This design was run with a modified .lib file in place of the original IHP SG13G2 PDK's. Gate delays, capacitances and power were changed (see the excerpt below), so these are not the results of the original IHP SG13G2. The PDK's .lef, .gds and wire RC files are unchanged.

[config.mk]
export PLATFORM = ihp-sg13g2
export DESIGN_NAME = ntt_bfly_pipe
export DESIGN_NICKNAME = d
export VERILOG_FILES = /design/src/rtl/ntt_bfly_pipe.sv
export SDC_FILE = /design/constraint.sdc
export NUM_CORES = 2
export LEC_CHECK = 0
export ABC_AREA = 1
export ABC_CLOCK_PERIOD_IN_PS = 5700
export BUFFER_PORTS_ARGS = -buffer_cell sg13g2_buf_2
export CORE_ASPECT_RATIO = 1.1
export CORE_UTILIZATION = 45
export DETAILED_ROUTE_END_ITERATION = 12
export GPL_TIMING_DRIVEN = 0
export LIB_FILES = /design/modified/sg13g2_stdcell_typ_1p20V_25C.lib
export PLACE_DENSITY = 0.7
export SLEW_MARGIN = 20
export SYNTH_ARGS = -nofsm -noshare
export SYNTH_HDL_FRONTEND = slang
export SYNTH_SLANG_ARGS = --single-unit
[constraint.sdc]
create_clock -name clk -period 5.7 [get_ports clk]
set_input_delay 0.285 -clock clk [delete_from_list [all_inputs] [get_ports clk]]
set_output_delay 0.285 -clock clk [all_outputs]
set_load 0.005 [all_outputs]
[src/rtl/ntt_bfly_pipe.sv]
// ntt_bfly_pipe
// -----------------------------------------------------------------------------
// Fully pipelined radix-2 NTT butterfly over the prime modulus Q. Each
// transaction selects either a Cooley-Tukey forward butterfly or a
// Gentleman-Sande inverse butterfly. The inverse butterfly can optionally
// halve both results, which is the 1/N scaling step of the inverse transform.
//
// Modes:
//   CT : t = w*y mod Q;   x' = x + t;   y' = x - t
//   GS : x' = x + y;      y' = (x - y) * w
//   GS with halve : each result a becomes a * 2^-1 mod Q
// All results are fully reduced to [0, Q).
//
// Ports:
//   clk, rst_n            clock; asynchronous active-low reset
//   in_valid / in_ready   input handshake (in_ready is combinational from
//                         out_valid and out_ready only)
//   in_mode               0 = CT, 1 = GS
//   in_halve              GS only: scale both outputs by 2^-1 mod Q
//   in_x, in_y, in_w      coefficients and twiddle, each in [0, Q)
//   in_tag                sideband, returned unchanged with the result
//   out_valid / out_ready output handshake
//   out_x, out_y          results in [0, Q)
//   out_tag               tag of the transaction being presented
//
// Pipeline (one register bank per stage, the whole pipe advances together):
//   s0 capture inputs
//   s1 GS pre-add/sub, or CT operand routing
//   s2 W x W multiply
//   s3 Barrett quotient estimate
//   s4 remainder estimate (< 3Q)
//   s5 final correction to [0, Q)
//   s6 CT add/sub or GS halving into the output registers
// An input accepted at edge n is in the output registers after edge n+6.
// The arithmetic stage count is fixed, so LAT must stay at 6.
// -----------------------------------------------------------------------------
module ntt_bfly_pipe #(
    parameter int W    = 14,
    parameter int Q    = 12289,
    parameter int TAGW = 8,
    parameter int LAT  = 6
) (
    input  logic            clk,
    input  logic            rst_n,
    input  logic            in_valid,
    output logic            in_ready,
    input  logic            in_mode,
    input  logic            in_halve,
    input  logic [W-1:0]    in_x,
    input  logic [W-1:0]    in_y,
    input  logic [W-1:0]    in_w,
    input  logic [TAGW-1:0] in_tag,
    output logic            out_valid,
    input  logic            out_ready,
    output logic [W-1:0]    out_x,
    output logic [W-1:0]    out_y,
    output logic [TAGW-1:0] out_tag
);

    // floor(2^(2W) / Q) computed by restoring long division, so no divide
    // operator is needed even at elaboration time.
    function automatic logic [W:0] calc_mu();
        logic [2*W+1:0] rem;
        logic [W:0]     quo;
        rem = '0;
        quo = '0;
        for (int i = 2 * W; i >= 0; i--) begin
            rem = (rem << 1) | (2*W+2)'(i == 2 * W);
            quo = quo << 1;
            if (rem >= (2*W+2)'(Q)) begin
                rem    = rem - (2*W+2)'(Q);
                quo[0] = 1'b1;
            end
        end
        return quo;
    endfunction

    localparam logic [W:0]   MU    = calc_mu();
    localparam logic [W:0]   Q_W1  = (W+1)'(Q);
    localparam logic [W+1:0] Q_W2  = (W+2)'(Q);
    localparam logic [W+1:0] Q2_W2 = (W+2)'(2 * Q);

    // (a + b) mod Q for a, b in [0, Q)
    function automatic logic [W-1:0] add_mod(input logic [W-1:0] a, input logic [W-1:0] b);
        logic [W:0] s;
        s = {1'b0, a} + {1'b0, b};
        if (s >= Q_W1) begin
            s = s - Q_W1;
        end
        return W'(s);
    endfunction

    // (a - b) mod Q for a, b in [0, Q); bit W of the difference is the borrow
    function automatic logic [W-1:0] sub_mod(input logic [W-1:0] a, input logic [W-1:0] b);
        logic [W:0] d;
        d = {1'b0, a} - {1'b0, b};
        if (d[W]) begin
            d = d + Q_W1;
        end
        return W'(d);
    endfunction

    // a * 2^-1 mod Q: Q is odd, so an odd a becomes even after adding Q
    function automatic logic [W-1:0] half_mod(input logic [W-1:0] a);
        logic [W:0] s;
        s = a[0] ? ({1'b0, a} + Q_W1) : {1'b0, a};
        return W'(s >> 1);
    endfunction

    // ---------------------------------------------------------------------
    // Control: per-stage valid bits, mode/halve and tag follow the data.
    // Index k holds the control of the data currently in stage k.
    // ---------------------------------------------------------------------
    logic [LAT:0]    vld_q,   vld_d;
    logic [LAT-1:0]  mode_q,  mode_d;
    logic [LAT-1:0]  halve_q, halve_d;
    logic [TAGW-1:0] tag_q [LAT+1];
    logic [TAGW-1:0] tag_d [LAT+1];

    // Datapath registers
    logic [W-1:0]   x0_q, x0_d, y0_q, y0_d, w0_q, w0_d;
    logic [W-1:0]   a1_q, a1_d, m1_q, m1_d, w1_q, w1_d;
    logic [W-1:0]   a2_q, a2_d;
    logic [2*W-1:0] p2_q, p2_d;
    logic [W-1:0]   a3_q, a3_d, qe3_q, qe3_d;
    logic [2*W-1:0] p3_q, p3_d;
    logic [W-1:0]   a4_q, a4_d;
    logic [W+1:0]   r4_q, r4_d;
    logic [W-1:0]   a5_q, a5_d, t5_q, t5_d;
    logic [W-1:0]   out_x_q, out_x_d, out_y_q, out_y_d;

    logic adv;

    // A stall anywhere is a stall everywhere: only the output can refuse.
    assign adv      = !vld_q[LAT] || out_ready;
    assign in_ready = adv;

    assign out_valid = vld_q[LAT];
    assign out_x     = out_x_q;
    assign out_y     = out_y_q;
    assign out_tag   = tag_q[LAT];

    // ---------------------------------------------------------------------
    // Combinational arithmetic feeding each register stage
    // ---------------------------------------------------------------------
    logic [W-1:0]   s1_a, s1_m;
    logic [2*W-1:0] s2_prod;
    logic [3*W:0]   s3_barrett;
    logic [2*W-1:0] s4_qq;
    logic [W+1:0]   s5_fix;
    logic [W-1:0]   s6_x, s6_y;

    always_comb begin
        // s1: GS folds x+y / x-y ahead of the multiplier; CT multiplies y
        if (mode_q[0]) begin
            s1_a = add_mod(x0_q, y0_q);
            s1_m = sub_mod(x0_q, y0_q);
        end else begin
            s1_a = x0_q;
            s1_m = y0_q;
        end

        s2_prod = (2*W)'(m1_q) * (2*W)'(w1_q);

        // Quotient estimate floor(p * MU / 2^(2W)) never exceeds the true
        // quotient and falls short of it by at most 2.
        s3_barrett = (3*W+1)'(p2_q) * (3*W+1)'(MU);

        // Remainder estimate is below 3Q, so W+2 bits hold it exactly.
        s4_qq = (2*W)'(qe3_q) * (2*W)'(Q);

        if (r4_q >= Q2_W2) begin
            s5_fix = r4_q - Q2_W2;
        end else if (r4_q >= Q_W2) begin
            s5_fix = r4_q - Q_W2;
        end else begin
            s5_fix = r4_q;
        end

        // s6: in CT, a5 is x and t5 is w*y; in GS, a5 is x+y and t5 is (x-y)*w
        if (mode_q[LAT-1]) begin
            if (halve_q[LAT-1]) begin
                s6_x = half_mod(a5_q);
                s6_y = half_mod(t5_q);
            end else begin
                s6_x = a5_q;
                s6_y = t5_q;
            end
        end else begin
            s6_x = add_mod(a5_q, t5_q);
            s6_y = sub_mod(a5_q, t5_q);
        end
    end

    // ---------------------------------------------------------------------
    // Next-state: hold everything unless the pipe advances; data registers
    // only load when the slot behind them carries a real transaction.
    // ---------------------------------------------------------------------
    always_comb begin
        vld_d   = vld_q;
        mode_d  = mode_q;
        halve_d = halve_q;
        tag_d   = tag_q;
        x0_d = x0_q;  y0_d = y0_q;  w0_d = w0_q;
        a1_d = a1_q;  m1_d = m1_q;  w1_d = w1_q;
        a2_d = a2_q;  p2_d = p2_q;
        a3_d = a3_q;  p3_d = p3_q;  qe3_d = qe3_q;
        a4_d = a4_q;  r4_d = r4_q;
        a5_d = a5_q;  t5_d = t5_q;
        out_x_d = out_x_q;
        out_y_d = out_y_q;

        if (adv) begin
            vld_d = {vld_q[LAT-1:0], in_valid};

            if (in_valid) begin
                x0_d       = in_x;
                y0_d       = in_y;
                w0_d       = in_w;
                mode_d[0]  = in_mode;
                halve_d[0] = in_halve;
                tag_d[0]   = in_tag;
            end

            for (int k = 1; k <= LAT; k++) begin
                if (vld_q[k-1]) begin
                    tag_d[k] = tag_q[k-1];
                    if (k < LAT) begin
                        mode_d[k]  = mode_q[k-1];
                        halve_d[k] = halve_q[k-1];
                    end
                end
            end

            if (vld_q[0]) begin
                a1_d = s1_a;
                m1_d = s1_m;
                w1_d = w0_q;
            end
            if (vld_q[1]) begin
                a2_d = a1_q;
                p2_d = s2_prod;
            end
            if (vld_q[2]) begin
                a3_d  = a2_q;
                p3_d  = p2_q;
                qe3_d = W'(s3_barrett >> (2 * W));
            end
            if (vld_q[3]) begin
                a4_d = a3_q;
                r4_d = (W+2)'(p3_q - s4_qq);
            end
            if (vld_q[4]) begin
                a5_d = a4_q;
                t5_d = W'(s5_fix);
            end
            if (vld_q[5]) begin
                out_x_d = s6_x;
                out_y_d = s6_y;
            end
        end
    end

    always_ff @(posedge clk or negedge rst_n) begin
        if (!rst_n) begin
            vld_q   <= '0;
            mode_q  <= '0;
            halve_q <= '0;
            tag_q   <= '{default: '0};
            x0_q <= '0;  y0_q <= '0;  w0_q <= '0;
            a1_q <= '0;  m1_q <= '0;  w1_q <= '0;
            a2_q <= '0;  p2_q <= '0;
            a3_q <= '0;  p3_q <= '0;  qe3_q <= '0;
            a4_q <= '0;  r4_q <= '0;
            a5_q <= '0;  t5_q <= '0;
            out_x_q <= '0;
            out_y_q <= '0;
        end else begin
            vld_q   <= vld_d;
            mode_q  <= mode_d;
            halve_q <= halve_d;
            tag_q   <= tag_d;
            x0_q <= x0_d;  y0_q <= y0_d;  w0_q <= w0_d;
            a1_q <= a1_d;  m1_q <= m1_d;  w1_q <= w1_d;
            a2_q <= a2_d;  p2_q <= p2_d;
            a3_q <= a3_d;  p3_q <= p3_d;  qe3_q <= qe3_d;
            a4_q <= a4_d;  r4_q <= r4_d;
            a5_q <= a5_d;  t5_q <= t5_d;
            out_x_q <= out_x_d;
            out_y_q <= out_y_d;
        end
    end

endmodule

[ihp-sg13g2_excerpts/config.mk]
# Excerpt of ihp-sg13g2/config.mk
# A value set with ?= is a default, which the design's own settings replace.
export DONT_USE_CELLS += \
sg13g2_lgcp_1 \
sg13g2_sighold \
sg13g2_slgcp_1 \
sg13g2_dfrbp_2
export MIN_ROUTING_LAYER    ?= Metal2
export MAX_ROUTING_LAYER    ?= Metal5
[ihp-sg13g2_excerpts/tech.lef]
# Excerpt of ihp-sg13g2/lef/sg13g2_tech.lef
LAYER Metal1
  TYPE ROUTING ;
  DIRECTION HORIZONTAL ;
  PITCH 0.42 ;
  WIDTH 0.16 ;
END Metal1
LAYER Metal2
  TYPE ROUTING ;
  DIRECTION VERTICAL ;
  PITCH 0.48 ;
  WIDTH 0.20 ;
END Metal2
LAYER Metal3
  TYPE ROUTING ;
  DIRECTION HORIZONTAL ;
  PITCH 0.42 ;
  WIDTH 0.20 ;
END Metal3
LAYER Metal4
  TYPE ROUTING ;
  DIRECTION VERTICAL ;
  PITCH 0.48 ;
  WIDTH 0.20 ;
END Metal4
LAYER Metal5
  TYPE ROUTING ;
  DIRECTION HORIZONTAL ;
  PITCH 0.42 ;
  WIDTH 0.20 ;
END Metal5
# Excerpt of ihp-sg13g2/lef/sg13g2_stdcell.lef
SITE CoreSite
  CLASS CORE ;
  SIZE 0.48 BY 3.78 ;
END CoreSite
[ihp-sg13g2_excerpts/setRC.tcl]
# Excerpt of ihp-sg13g2/setRC.tcl
# Resistance in kohm and capacitance in pF, per um of wire. Final timing uses extracted values instead.
set_layer_rc -layer Metal2 -resistance 2.53519E-03 -capacitance 1.69121E-04
set_layer_rc -layer Metal3 -resistance 1.54329E-03 -capacitance 1.82832E-04
set_layer_rc -layer Metal4 -resistance 6.31424E-04 -capacitance 1.66454E-04
set_layer_rc -layer Metal5 -resistance 6.84051E-04 -capacitance 8.57431E-05
set_wire_rc -signal -resistance 2.07259E-03 -capacitance 1.73072E-04
set_wire_rc -clock -resistance 2.48603E-03 -capacitance 1.44812E-04
[ihp-sg13g2_excerpts/modified/cells.lib]
/* modified .lib (not the original values) */
/* An excerpt, not the whole library; the values are the modified ones that the flow read. It holds,
   for a selection of cell families, the type with the most total area after synthesis. Some cells
   of the worst setup path after layout are included. Delay tables are given for some arcs of that
   path, cut to the rows and columns near its slews and loads. Further tables are examples, with
   their first few index points only. Other cells, attributes and tables are omitted. */
/* /design/modified/sg13g2_stdcell_typ_1p20V_25C.lib (modified) */
library (sg13g2_stdcell_typ_1p20V_25C) {
  delay_model : table_lookup;
  capacitive_load_unit (1,pf);
  leakage_power_unit : "1pW";
  time_unit : "1ns";
  voltage_unit : "1V";
  input_threshold_pct_fall : 50;
  input_threshold_pct_rise : 50;
  nom_voltage : 1.2;
  output_threshold_pct_fall : 50;
  output_threshold_pct_rise : 50;
  slew_lower_threshold_pct_fall : 20;
  slew_lower_threshold_pct_rise : 20;
  slew_upper_threshold_pct_fall : 80;
  slew_upper_threshold_pct_rise : 80;
  power_lut_template (POWER_7x7ds1) {
    variable_1 : input_transition_time;
    variable_2 : total_output_net_capacitance;
  }
  lu_table_template (TIMING_DELAY_7x7ds1) {
    variable_1 : input_net_transition;
    variable_2 : total_output_net_capacitance;
  }
  power_lut_template (passive_POWER_7x1ds1) {
    variable_1 : input_transition_time;
  }
  cell (sg13g2_a21oi_1) {
    area : 9.072;
    cell_leakage_power : 112.187;
    pin (Y) {
      direction : "output";
      function : "!((A1*A2)+B1)";
    }
    pin (A1) {
      direction : "input";
      capacitance : 0.00313448;
    }
    pin (A2) {
      direction : "input";
      capacitance : 0.00317147;
    }
    pin (B1) {
      direction : "input";
      capacitance : 0.00299342;
    }
  }
  cell (sg13g2_a21oi_2) {
    area : 14.5152;
    pin (Y) {
      direction : "output";
      function : "!((A1*A2)+B1)";
      timing () {
        related_pin : "A1";
        timing_sense : negative_unate;
        timing_type : combinational;
        cell_fall (TIMING_DELAY_7x7ds1) {
          index_1 ("0.174, 0.3294");
          index_2 ("0.001, 0.0468, 0.078");
          values ( \
            "0.125031, 0.329358, 0.435347", \
            "0.161119, 0.419844, 0.543348" \
          );
        }
      }
    }
    pin (A1) {
      direction : "input";
      capacitance : 0.00604556;
    }
    pin (A2) {
      direction : "input";
      capacitance : 0.00632349;
    }
    pin (B1) {
      direction : "input";
      capacitance : 0.00586571;
    }
  }
  cell (sg13g2_and2_1) {
    area : 9.072;
    cell_leakage_power : 126.601;
    pin (X) {
      direction : "output";
      function : "(A*B)";
      timing () {
        related_pin : "A";
        timing_sense : positive_unate;
        timing_type : combinational;
        cell_rise (TIMING_DELAY_7x7ds1) {
          index_1 ("0.0186, 0.0966, 0.174");
          index_2 ("0.001, 0.0234, 0.039");
          values ( \
            "0.11138, 0.226938, 0.300359", \
            "0.165458, 0.282652, 0.355945", \
            "0.200946, 0.319528, 0.393201" \
          );
        }
      }
    }
    pin (A) {
      direction : "input";
      capacitance : 0.00325448;
    }
    pin (B) {
      direction : "input";
      capacitance : 0.00324623;
    }
  }
  cell (sg13g2_buf_1) {
    area : 7.2576;
    cell_leakage_power : 71.7061;
    pin (X) {
      direction : "output";
      function : "A";
    }
    pin (A) {
      direction : "input";
      capacitance : 0.00282924;
    }
  }
  cell (sg13g2_buf_2) {
    area : 9.072;
    pin (X) {
      direction : "output";
      function : "A";
      timing () {
        related_pin : "A";
        timing_sense : positive_unate;
        timing_type : combinational;
        cell_rise (TIMING_DELAY_7x7ds1) {
          index_1 ("0.0186, 0.0966");
          index_2 ("0.078, 0.1296");
          values ( \
            "0.190363, 0.270948", \
            "0.233453, 0.313982" \
          );
        }
      }
    }
    pin (A) {
      direction : "input";
      capacitance : 0.00327407;
    }
  }
  cell (sg13g2_dfrbpq_1) {
    area : 48.9888;
    cell_leakage_power : 265.468;
    pin (Q) {
      direction : "output";
      function : "IQ";
      timing () {
        related_pin : "CLK";
        timing_sense : non_unate;
        timing_type : rising_edge;
        cell_rise (TIMING_DELAY_7x7ds1) {
          index_1 ("0.0186, 0.0966, 0.174");
          index_2 ("0.001, 0.0234");
          values ( \
            "0.253225, 0.358921", \
            "0.31409, 0.420717", \
            "0.355674, 0.462105" \
          );
        }
      }
    }
    pin (CLK) {
      direction : "input";
      capacitance : 0.00415452;
      internal_power () {
        rise_power (passive_POWER_7x1ds1) {
          index_1 ("0.0186, 0.0966");
          values ( \
            "0.00706995, 0.00682272" \
          );
        }
      }
    }
    pin (D) {
      direction : "input";
      capacitance : 0.00212943;
    }
    pin (RESET_B) {
      direction : "input";
      capacitance : 0.00762999;
    }
    ff (IQ,IQN) {
      clear : "RESET_B'";
      clocked_on : "CLK";
      next_state : "D";
    }
  }
  cell (sg13g2_inv_1) {
    area : 5.4432;
    cell_leakage_power : 49.1425;
    pin (Y) {
      direction : "output";
      function : "!(A)";
      timing () {
        related_pin : "A";
        timing_sense : negative_unate;
        timing_type : combinational;
        cell_rise (TIMING_DELAY_7x7ds1) {
          index_1 ("0.0186, 0.0966, 0.174");
          index_2 ("0.001, 0.0234");
          values ( \
            "0.020976, 0.0865948", \
            "0.0406301, 0.129927", \
            "0.0504485, 0.164251" \
          );
        }
      }
    }
    pin (A) {
      direction : "input";
      capacitance : 0.00309685;
    }
  }
  cell (sg13g2_mux2_1) {
    area : 18.144;
    cell_leakage_power : 169.974;
    pin (X) {
      direction : "output";
      function : "(!S*A0)+(S*A1)";
      timing () {
        related_pin : "A1";
        timing_sense : positive_unate;
        timing_type : combinational;
        cell_rise (TIMING_DELAY_7x7ds1) {
          index_1 ("0.0966, 0.174");
          index_2 ("0.001, 0.0234");
          values ( \
            "0.117568, 0.199893", \
            "0.141835, 0.226939" \
          );
        }
      }
    }
    pin (A0) {
      direction : "input";
      capacitance : 0.00425424;
    }
    pin (A1) {
      direction : "input";
      capacitance : 0.00441345;
    }
    pin (S) {
      direction : "input";
      capacitance : 0.00772697;
    }
  }
  cell (sg13g2_nand2_1) {
    area : 7.2576;
    cell_leakage_power : 70.6837;
    pin (Y) {
      direction : "output";
      function : "!(A*B)";
    }
    pin (A) {
      direction : "input";
      capacitance : 0.00314566;
    }
    pin (B) {
      direction : "input";
      capacitance : 0.00324615;
    }
  }
  cell (sg13g2_nand2_2) {
    area : 10.8864;
    pin (Y) {
      direction : "output";
      function : "!(A*B)";
      timing () {
        related_pin : "A";
        timing_sense : negative_unate;
        timing_type : combinational;
        cell_rise (TIMING_DELAY_7x7ds1) {
          index_1 ("0.0186, 0.0966, 0.174");
          index_2 ("0.001, 0.0468, 0.078");
          values ( \
            "0.0325072, 0.137842, 0.206805", \
            "0.0619653, 0.20567, 0.277026", \
            "0.0761988, 0.259111, 0.338913" \
          );
        }
      }
    }
    pin (A) {
      direction : "input";
      capacitance : 0.00609487;
    }
    pin (B) {
      direction : "input";
      capacitance : 0.00622731;
    }
  }
  cell (sg13g2_nor2_1) {
    area : 7.2576;
    cell_leakage_power : 46.4372;
    pin (Y) {
      direction : "output";
      function : "!(A+B)";
      internal_power () {
        related_pin : "B";
        rise_power (POWER_7x7ds1) {
          index_1 ("0.0186, 0.0966, 0.174");
          index_2 ("0.001, 0.0234");
          values ( \
            "0.00201821, 0.00239569", \
            "0.00194284, 0.00216684", \
            "0.00208206, 0.00214686" \
          );
        }
      }
    }
    pin (A) {
      direction : "input";
      capacitance : 0.0040441;
    }
    pin (B) {
      direction : "input";
      capacitance : 0.00388235;
    }
  }
  cell (sg13g2_nor3_2) {
    area : 16.3296;
    pin (Y) {
      direction : "output";
      function : "!(A+B+C)";
      timing () {
        related_pin : "C";
        timing_sense : negative_unate;
        timing_type : combinational;
        cell_fall (TIMING_DELAY_7x7ds1) {
          index_1 ("0.0186, 0.0966");
          index_2 ("0.001, 0.0468");
          values ( \
            "0.0238882, 0.0817923", \
            "0.0472956, 0.132392" \
          );
        }
      }
    }
    pin (A) {
      direction : "input";
      capacitance : 0.00766039;
    }
    pin (B) {
      direction : "input";
      capacitance : 0.00764989;
    }
    pin (C) {
      direction : "input";
      capacitance : 0.00741056;
    }
  }
  cell (sg13g2_o21ai_1) {
    area : 9.072;
    cell_leakage_power : 119.042;
    pin (Y) {
      direction : "output";
      function : "!((A1+A2)*B1)";
      timing () {
        related_pin : "A2";
        timing_sense : negative_unate;
        timing_type : combinational;
        cell_rise (TIMING_DELAY_7x7ds1) {
          index_1 ("0.0186, 0.0966, 0.174, 0.3294");
          index_2 ("0.001, 0.0234");
          values ( \
            "0.0725199, 0.268291", \
            "0.108993, 0.31247", \
            "0.134592, 0.355626", \
            "0.171524, 0.43585" \
          );
        }
      }
    }
    pin (A1) {
      direction : "input";
      capacitance : 0.00337155;
    }
    pin (A2) {
      direction : "input";
      capacitance : 0.0033406;
    }
    pin (B1) {
      direction : "input";
      capacitance : 0.00320963;
    }
  }
  cell (sg13g2_or2_1) {
    area : 9.072;
    cell_leakage_power : 63.1923;
    pin (X) {
      direction : "output";
      function : "(A+B)";
      timing () {
        related_pin : "A";
        timing_sense : positive_unate;
        timing_type : combinational;
        cell_rise (TIMING_DELAY_7x7ds1) {
          index_1 ("0.0186, 0.0966, 0.174");
          index_2 ("0.001, 0.0234, 0.039");
          values ( \
            "0.0603124, 0.130905, 0.177378", \
            "0.100078, 0.17123, 0.21776", \
            "0.125722, 0.197804, 0.244291" \
          );
        }
      }
    }
    pin (A) {
      direction : "input";
      capacitance : 0.00271563;
    }
    pin (B) {
      direction : "input";
      capacitance : 0.00252683;
    }
  }
  cell (sg13g2_xnor2_1) {
    area : 14.5152;
    pin (Y) {
      direction : "output";
      function : "!(A^B)";
      timing () {
        related_pin : "B";
        timing_sense : non_unate;
        timing_type : combinational;
        cell_rise (TIMING_DELAY_7x7ds1) {
          index_1 ("0.0186, 0.0966, 0.174, 0.3294, 0.6408");
          index_2 ("0.001, 0.0234");
          values ( \
            "0.0443116, 0.169397", \
            "0.0709128, 0.20325", \
            "0.0875959, 0.235467", \
            "0.110176, 0.291868", \
            "0.140843, 0.378319" \
          );
        }
      }
    }
    pin (A) {
      direction : "input";
      capacitance : 0.00826403;
    }
    pin (B) {
      direction : "input";
      capacitance : 0.00747982;
    }
  }
  cell (sg13g2_xor2_1) {
    area : 14.5152;
    cell_leakage_power : 140.461;
    pin (X) {
      direction : "output";
      function : "(A^B)";
      internal_power () {
        related_pin : "B";
        rise_power (POWER_7x7ds1) {
          index_1 ("0.0186, 0.0966");
          index_2 ("0.001, 0.0234, 0.039");
          values ( \
            "0.00578881, 0.00544772, 0.00527137", \
            "0.00522111, 0.00517589, 0.00506195" \
          );
        }
      }
    }
    pin (A) {
      direction : "input";
      capacitance : 0.00844555;
    }
    pin (B) {
      direction : "input";
      capacitance : 0.00754935;
    }
  }
}
# results with the modified .lib
### Use of the excerpt's cells after synthesis

Instances and area
* dfrbpq_1: count 331, total area 16215.3 µm²
* xor2_1: count 476, total area 6909.2 µm²
* xnor2_1: count 436, total area 6328.6 µm²
* nor2_1: count 661, total area 4797.3 µm²
* nand2_1: count 510, total area 3701.4 µm²
* o21ai_1: count 384, total area 3483.6 µm²
* inv_1: count 484, total area 2634.5 µm²
* a21oi_1: count 218, total area 1977.7 µm²
* and2_1: count 110, total area 997.9 µm²
* mux2_1: count 55, total area 997.9 µm²
* buf_1: count 122, total area 885.4 µm²
* nand2_2: count 78, total area 849.1 µm²
* a21oi_2: count 39, total area 566.1 µm²
* buf_2: count 28, total area 254.0 µm²
* nor3_2: count 9, total area 147.0 µm²
* or2_1: count 3, total area 27.2 µm²
* types not in the excerpt (23): count 668, total area 7810.4 µm²
* all cells: count 4612, total area 58582.7 µm²

### Slew, load and delay along the final worst setup path

Loads are pin plus wire capacitance. Wire resistance can move a delay away from a plain table lookup.

* path type: register to register
* clock arrival at the launching flip-flop: 0.3533 ns

Arc by arc
* dfrbpq_1: arc CLK->Q, edge in and out rise->rise, input wire delay 0.0000 ns, slew at the input 0.0352 ns, load capacitance 0.0120 pF, arc delay 0.3179 ns
* buf_8: arc A->X, edge in and out rise->rise, input wire delay 0.0001 ns, slew at the input 0.0931 ns, load capacitance 0.0167 pF, arc delay 0.1100 ns
* buf_2: arc A->X, edge in and out rise->rise, input wire delay 0.0001 ns, slew at the input 0.0282 ns, load capacitance 0.0839 pF, arc delay 0.2042 ns
* xnor2_1: arc B->Y, edge in and out rise->rise, input wire delay 0.0011 ns, slew at the input 0.1975 ns, load capacitance 0.0127 pF, arc delay 0.1706 ns
* xnor2_1: arc B->Y, edge in and out rise->fall, input wire delay 0.0001 ns, slew at the input 0.1430 ns, load capacitance 0.0325 pF, arc delay 0.2170 ns
* o21ai_1: arc A2->Y, edge in and out fall->rise, input wire delay 0.0004 ns, slew at the input 0.1893 ns, load capacitance 0.0224 pF, arc delay 0.3530 ns
* xor2_1: arc B->X, edge in and out rise->rise, input wire delay 0.0008 ns, slew at the input 0.3256 ns, load capacitance 0.0170 pF, arc delay 0.2367 ns
* nand2_2: arc A->Y, edge in and out rise->fall, input wire delay 0.0002 ns, slew at the input 0.1770 ns, load capacitance 0.0068 pF, arc delay 0.1261 ns
* nand2_2: arc A->Y, edge in and out fall->rise, input wire delay 0.0001 ns, slew at the input 0.0913 ns, load capacitance 0.0120 pF, arc delay 0.0938 ns
* xor2_1: arc B->X, edge in and out rise->rise, input wire delay 0.0001 ns, slew at the input 0.0949 ns, load capacitance 0.0123 pF, arc delay 0.1610 ns
* nand2_1: arc A->Y, edge in and out rise->fall, input wire delay 0.0001 ns, slew at the input 0.1235 ns, load capacitance 0.0072 pF, arc delay 0.1438 ns
* nand2_2: arc A->Y, edge in and out fall->rise, input wire delay 0.0001 ns, slew at the input 0.1073 ns, load capacitance 0.0145 pF, arc delay 0.1078 ns
* (+11 left out)
* buf_2: arc A->X, edge in and out fall->fall, input wire delay 0.0000 ns, slew at the input 0.1448 ns, load capacitance 0.0212 pF, arc delay 0.1572 ns
* nor2_2: arc A->Y, edge in and out fall->rise, input wire delay 0.0002 ns, slew at the input 0.0531 ns, load capacitance 0.0095 pF, arc delay 0.0831 ns
* nor2_1: arc A->Y, edge in and out rise->fall, input wire delay 0.0001 ns, slew at the input 0.0661 ns, load capacitance 0.0060 pF, arc delay 0.0602 ns
* o21ai_1: arc A2->Y, edge in and out fall->rise, input wire delay 0.0001 ns, slew at the input 0.0664 ns, load capacitance 0.0108 pF, arc delay 0.1824 ns
* a21oi_2: arc A1->Y, edge in and out rise->fall, input wire delay 0.0002 ns, slew at the input 0.1740 ns, load capacitance 0.0168 pF, arc delay 0.1956 ns
* nor2_2: arc B->Y, edge in and out fall->rise, input wire delay 0.0002 ns, slew at the input 0.1374 ns, load capacitance 0.0088 pF, arc delay 0.0967 ns
* nor2b_2: arc A->Y, edge in and out rise->fall, input wire delay 0.0001 ns, slew at the input 0.0775 ns, load capacitance 0.0163 pF, arc delay 0.0654 ns
* nor2_2: arc B->Y, edge in and out fall->rise, input wire delay 0.0002 ns, slew at the input 0.0465 ns, load capacitance 0.0155 pF, arc delay 0.0933 ns
* nor3_2: arc C->Y, edge in and out rise->fall, input wire delay 0.0002 ns, slew at the input 0.0965 ns, load capacitance 0.0083 pF, arc delay 0.0608 ns
* nor2_2: arc B->Y, edge in and out fall->rise, input wire delay 0.0000 ns, slew at the input 0.0563 ns, load capacitance 0.0088 pF, arc delay 0.0730 ns
* xnor2_1: arc B->Y, edge in and out rise->rise, input wire delay 0.0001 ns, slew at the input 0.0698 ns, load capacitance 0.0184 pF, arc delay 0.1625 ns
* mux2_1: arc A1->X, edge in and out rise->rise, input wire delay 0.0006 ns, slew at the input 0.1697 ns, load capacitance 0.0024 pF, arc delay 0.1458 ns

* arrival time: 5.4936 ns
* data required time: 5.8507 ns
* setup slack: 0.3571 ns

# results with the modified .lib
==> impl_metrics.py <==
metrics = {
    "finish": {
        "fin_nets": 4998,
        "fin_util_pct": 49.33,
        "layout_commonest_cell": "nor2_1",
        "drive_gt1_share_pct": 10.11,
        "final_cell_mix": "661 x nor2_1, 508 x nand2_1, 484 x inv_1",
        "diodes": 0,
        "nFillCells": 7774,
        "regArea_mm2": 0.01622,
        "multiInputGateArea_mm2": 0.03668,
        "final_cell_area_mm2": 0.06344,
        "syn2layout_area_growth_pct": 8.291,
    },
    "logic_synthesis": {
        "syn_nets": 4668,
        "ys_ff_latch": 331,
        "syn_inst": 4612,
        "yosys.area.top_type_share_pct": 27.68,
        "synth_area_leaders": "dfrbpq_1 28%, xor2_1 12%, xnor2_1 11%",
        "avgSynthCellArea_um2": 12.70,
        "synth.yosys.seq_area_share_pct": 27.68,
        "synth.distinct_cells": 39,
        "synth.largest_area_cell": "dfrbpq_1",
        "ys.flop_type": "dfrbpq_1",
        "yosys_warnings": 1,
        "syn-cell-area_mm2": 0.05858,
    },
    "worst_setup_path": {
        "cp-end-kind": "flip-flop",
        "path_delay_family": "simple AND/OR/NAND/NOR gates",
        "crit_slowest_cell": "o21ai_1",
        "worstSetupPathType": "reg -> reg",
        "crit_top_cell": "nand2_2",
        "r2r-start": "p2_q[7]",
        "rr_worst_depth": 34,
        "arrival_ps": 5490,
        "critPathBufInv": 4,
        "worstSetupStartpoint": "p2_q[7]",
        "start_kind": "flip-flop",
        "cp.depth": 34,
        "required_ps": 5850,
        "max_stage_delay_ps": 350,
        "worstPathMaxFanout": 8,
    },
    "sta": {
        "hold_viol": 0,
        "tightest_slew_ps": 518.0,
        "drv_fanout": 0,
        "rsz0062_at_grt": "true",
        "skew_ps": 28.95,
        "setup_viol": 0,
        "slew_violations": 0,
        "slew_headroom_pct": 79.34,
        "fmax_ghz": 0.1872,
        "tns_ps": 0,
        "finalCritPeriodShare_pct": 93.73,
        "fin_crit_ps": 5343,
    },
    "grt": {
        "antenna_found_initial": 0,
        "grt_pass1_wl_mm": 184.8,
        "first_global_vias": 27990,
        "grt_use_total_pct": 9.772,
        "grt_max_degree": 9,
        "grt_overflow": 0,
    },
    "clock_network": {
        "cts_buffers": 51,
        "clkLatencyLatePin_ps": 370,
        "postCtsHoldBufs": 0,
        "htree_levels": 3,
        "clk_pin_slew_worst_paths_ps": 40,
        "cts_tree": "built",
        "cts.path.max_buffers": 3,
        "cts_num_sinks": 331,
        "cts_root_buf": "buf_16",
    },
    "min_path": {
        "min_from": "in_x[1]",
        "holdPathStages": 2,
        "hold_path.class": "in -> reg",
    },
    "detailed_routing": {
        "route.vias.total": 29020,
        "wl_per_cell_um": 24.18,
        "ant_nets": 0,
        "dr.pass1.iters": 5,
        "totalWireLength_mm": 119.6,
        "remaining_drc_errors": 0,
        "initialDrtViolationCount": 1525,
        "viasPerCell": 5.866,
    },
    "flow_run": {
        "cap_violations": 0,
    },
    "placed_design": {
        "dp_hpwl_mm": 99.78,
        "gp_congestion": 0.5061,
        "portBuffers": 93,
        "placed_area_mm2": 0.06070,
    },
    "floorplan": {
        "nWellTaps": 0,
        "die_w_um": 379.0,
        "io_pins": 94,
        "die-height_um": 413.4,
        "core-area_mm2": 0.1286,
        "die-area_mm2": 0.1567,
        "start_util_pct": 45.55,
        "rows": 99,
    },
    "status": {
        "status": "completed",
    },
}
-- cell type report --
type,instances,share of cell area (%)
buffer,210,4.038
clock buffer,58,4.147
inverter,536,4.965
multi-input combinational,3535,57.82
sequential,331,25.56
timing repair buffer,277,3.469
-- cell families (layout without fill, tap and decap cells) --
family / Yosys count / after routing / synth area share, %
buffers and inverters: 746 / 1081 / 9.750
muxes: 55 / 55 / 1.703
xor gates and xnor gates: 912 / 912 / 22.60
AOI/OAI and AO/OA: 802 / 802 / 13.74
and+or+nand+nor: 1766 / 1766 / 24.53
DFF: 331 / 331 / 27.68
-- registers in the layout (all words and copies together) (netlist names) --
signal	cells
m1_q	14
a1_q	14
out_tag	8
w1_q	14
a4_q	14
out_x	14
p3_q	16
y0_q	14
r4_q	16
mode_q	6
a3_q	14
tag_q	48
vld_q	7
w0_q	14
a2_q	14
out_y	14
p2_q	28
qe3_q	14
a5_q	14
halve_q	6
x0_q	14
t5_q	14
-- metal layers --
layer | track usage [%] | up-vias | wire length [um]
Metal5 | 0 | - | 118
Metal4 | 0.3823 | 11 | 6805
Metal3 | 14.37 | 780 | 47270
Metal2 | 25.35 | 12950 | 65430
Metal1 | - | 15280 | -
-- worst reg2reg max path: cells and delay by family (launching register included) --
family,cells,stage delay (ps)
flops,1,320
mux,1,150
xor+xnor,7,1310
buf+inv,4,530
simple gates,19,2090
compound gates,3,730
-- stage by stage --
step	setup slack [ps]	cells	hold WS, ps
after global routing	-59.40	4947	41.83
after global placement	-1998	4705	441.4
after CTS	42.54	4938	98.99
final	357.1	4947	155.3
after floorplan	1273	4612	429.3
after detailed placement	82.95	4880	448.4
-- path summary, 6_finish.rpt --
path                       slack, ps   endpoint
setup / recovery                 360  qe3_q[13]
hold / removal                   160    x0_q[1]
setup reg to reg                 360  qe3_q[13]
hold reg to reg                  460  tag_q[33]
max in group asynchronous       3320  tag_q[53]
min in group asynchronous        740    r4_q[9]
-- synthesized netlist by cell type, types with 11 or more instances --
library cell,number
a21o_1,141
a21oi_1,218
a21oi_2,39
a22oi_1,16
and2_1,110
buf_1,122
buf_2,28
buf_4,16
buf_8,37
dfrbpq_1,331
inv_1,484
inv_2,24
inv_4,23
mux2_1,55
nand2_1,510
nand2_2,78
nand2b_1,26
nand3_1,11
nand3b_1,11
nor2_1,661
nor2_2,35
nor2b_1,173
nor2b_2,27
nor3_1,87
nor4_1,15
o21ai_1,384
xnor2_1,436
xor2_1,476
-- timing repair --
action                                  4_1_cts  5_1_grt
setup buffers                                 0        9
endpoints found under the hold margin         0        0
endpoints found under the setup margin        0       13
gates resized for setup                       0       12
Power is left out: the tool's default activity adds up to more than one toggle a clock period on the data nets, which glitch-free logic cannot reach.
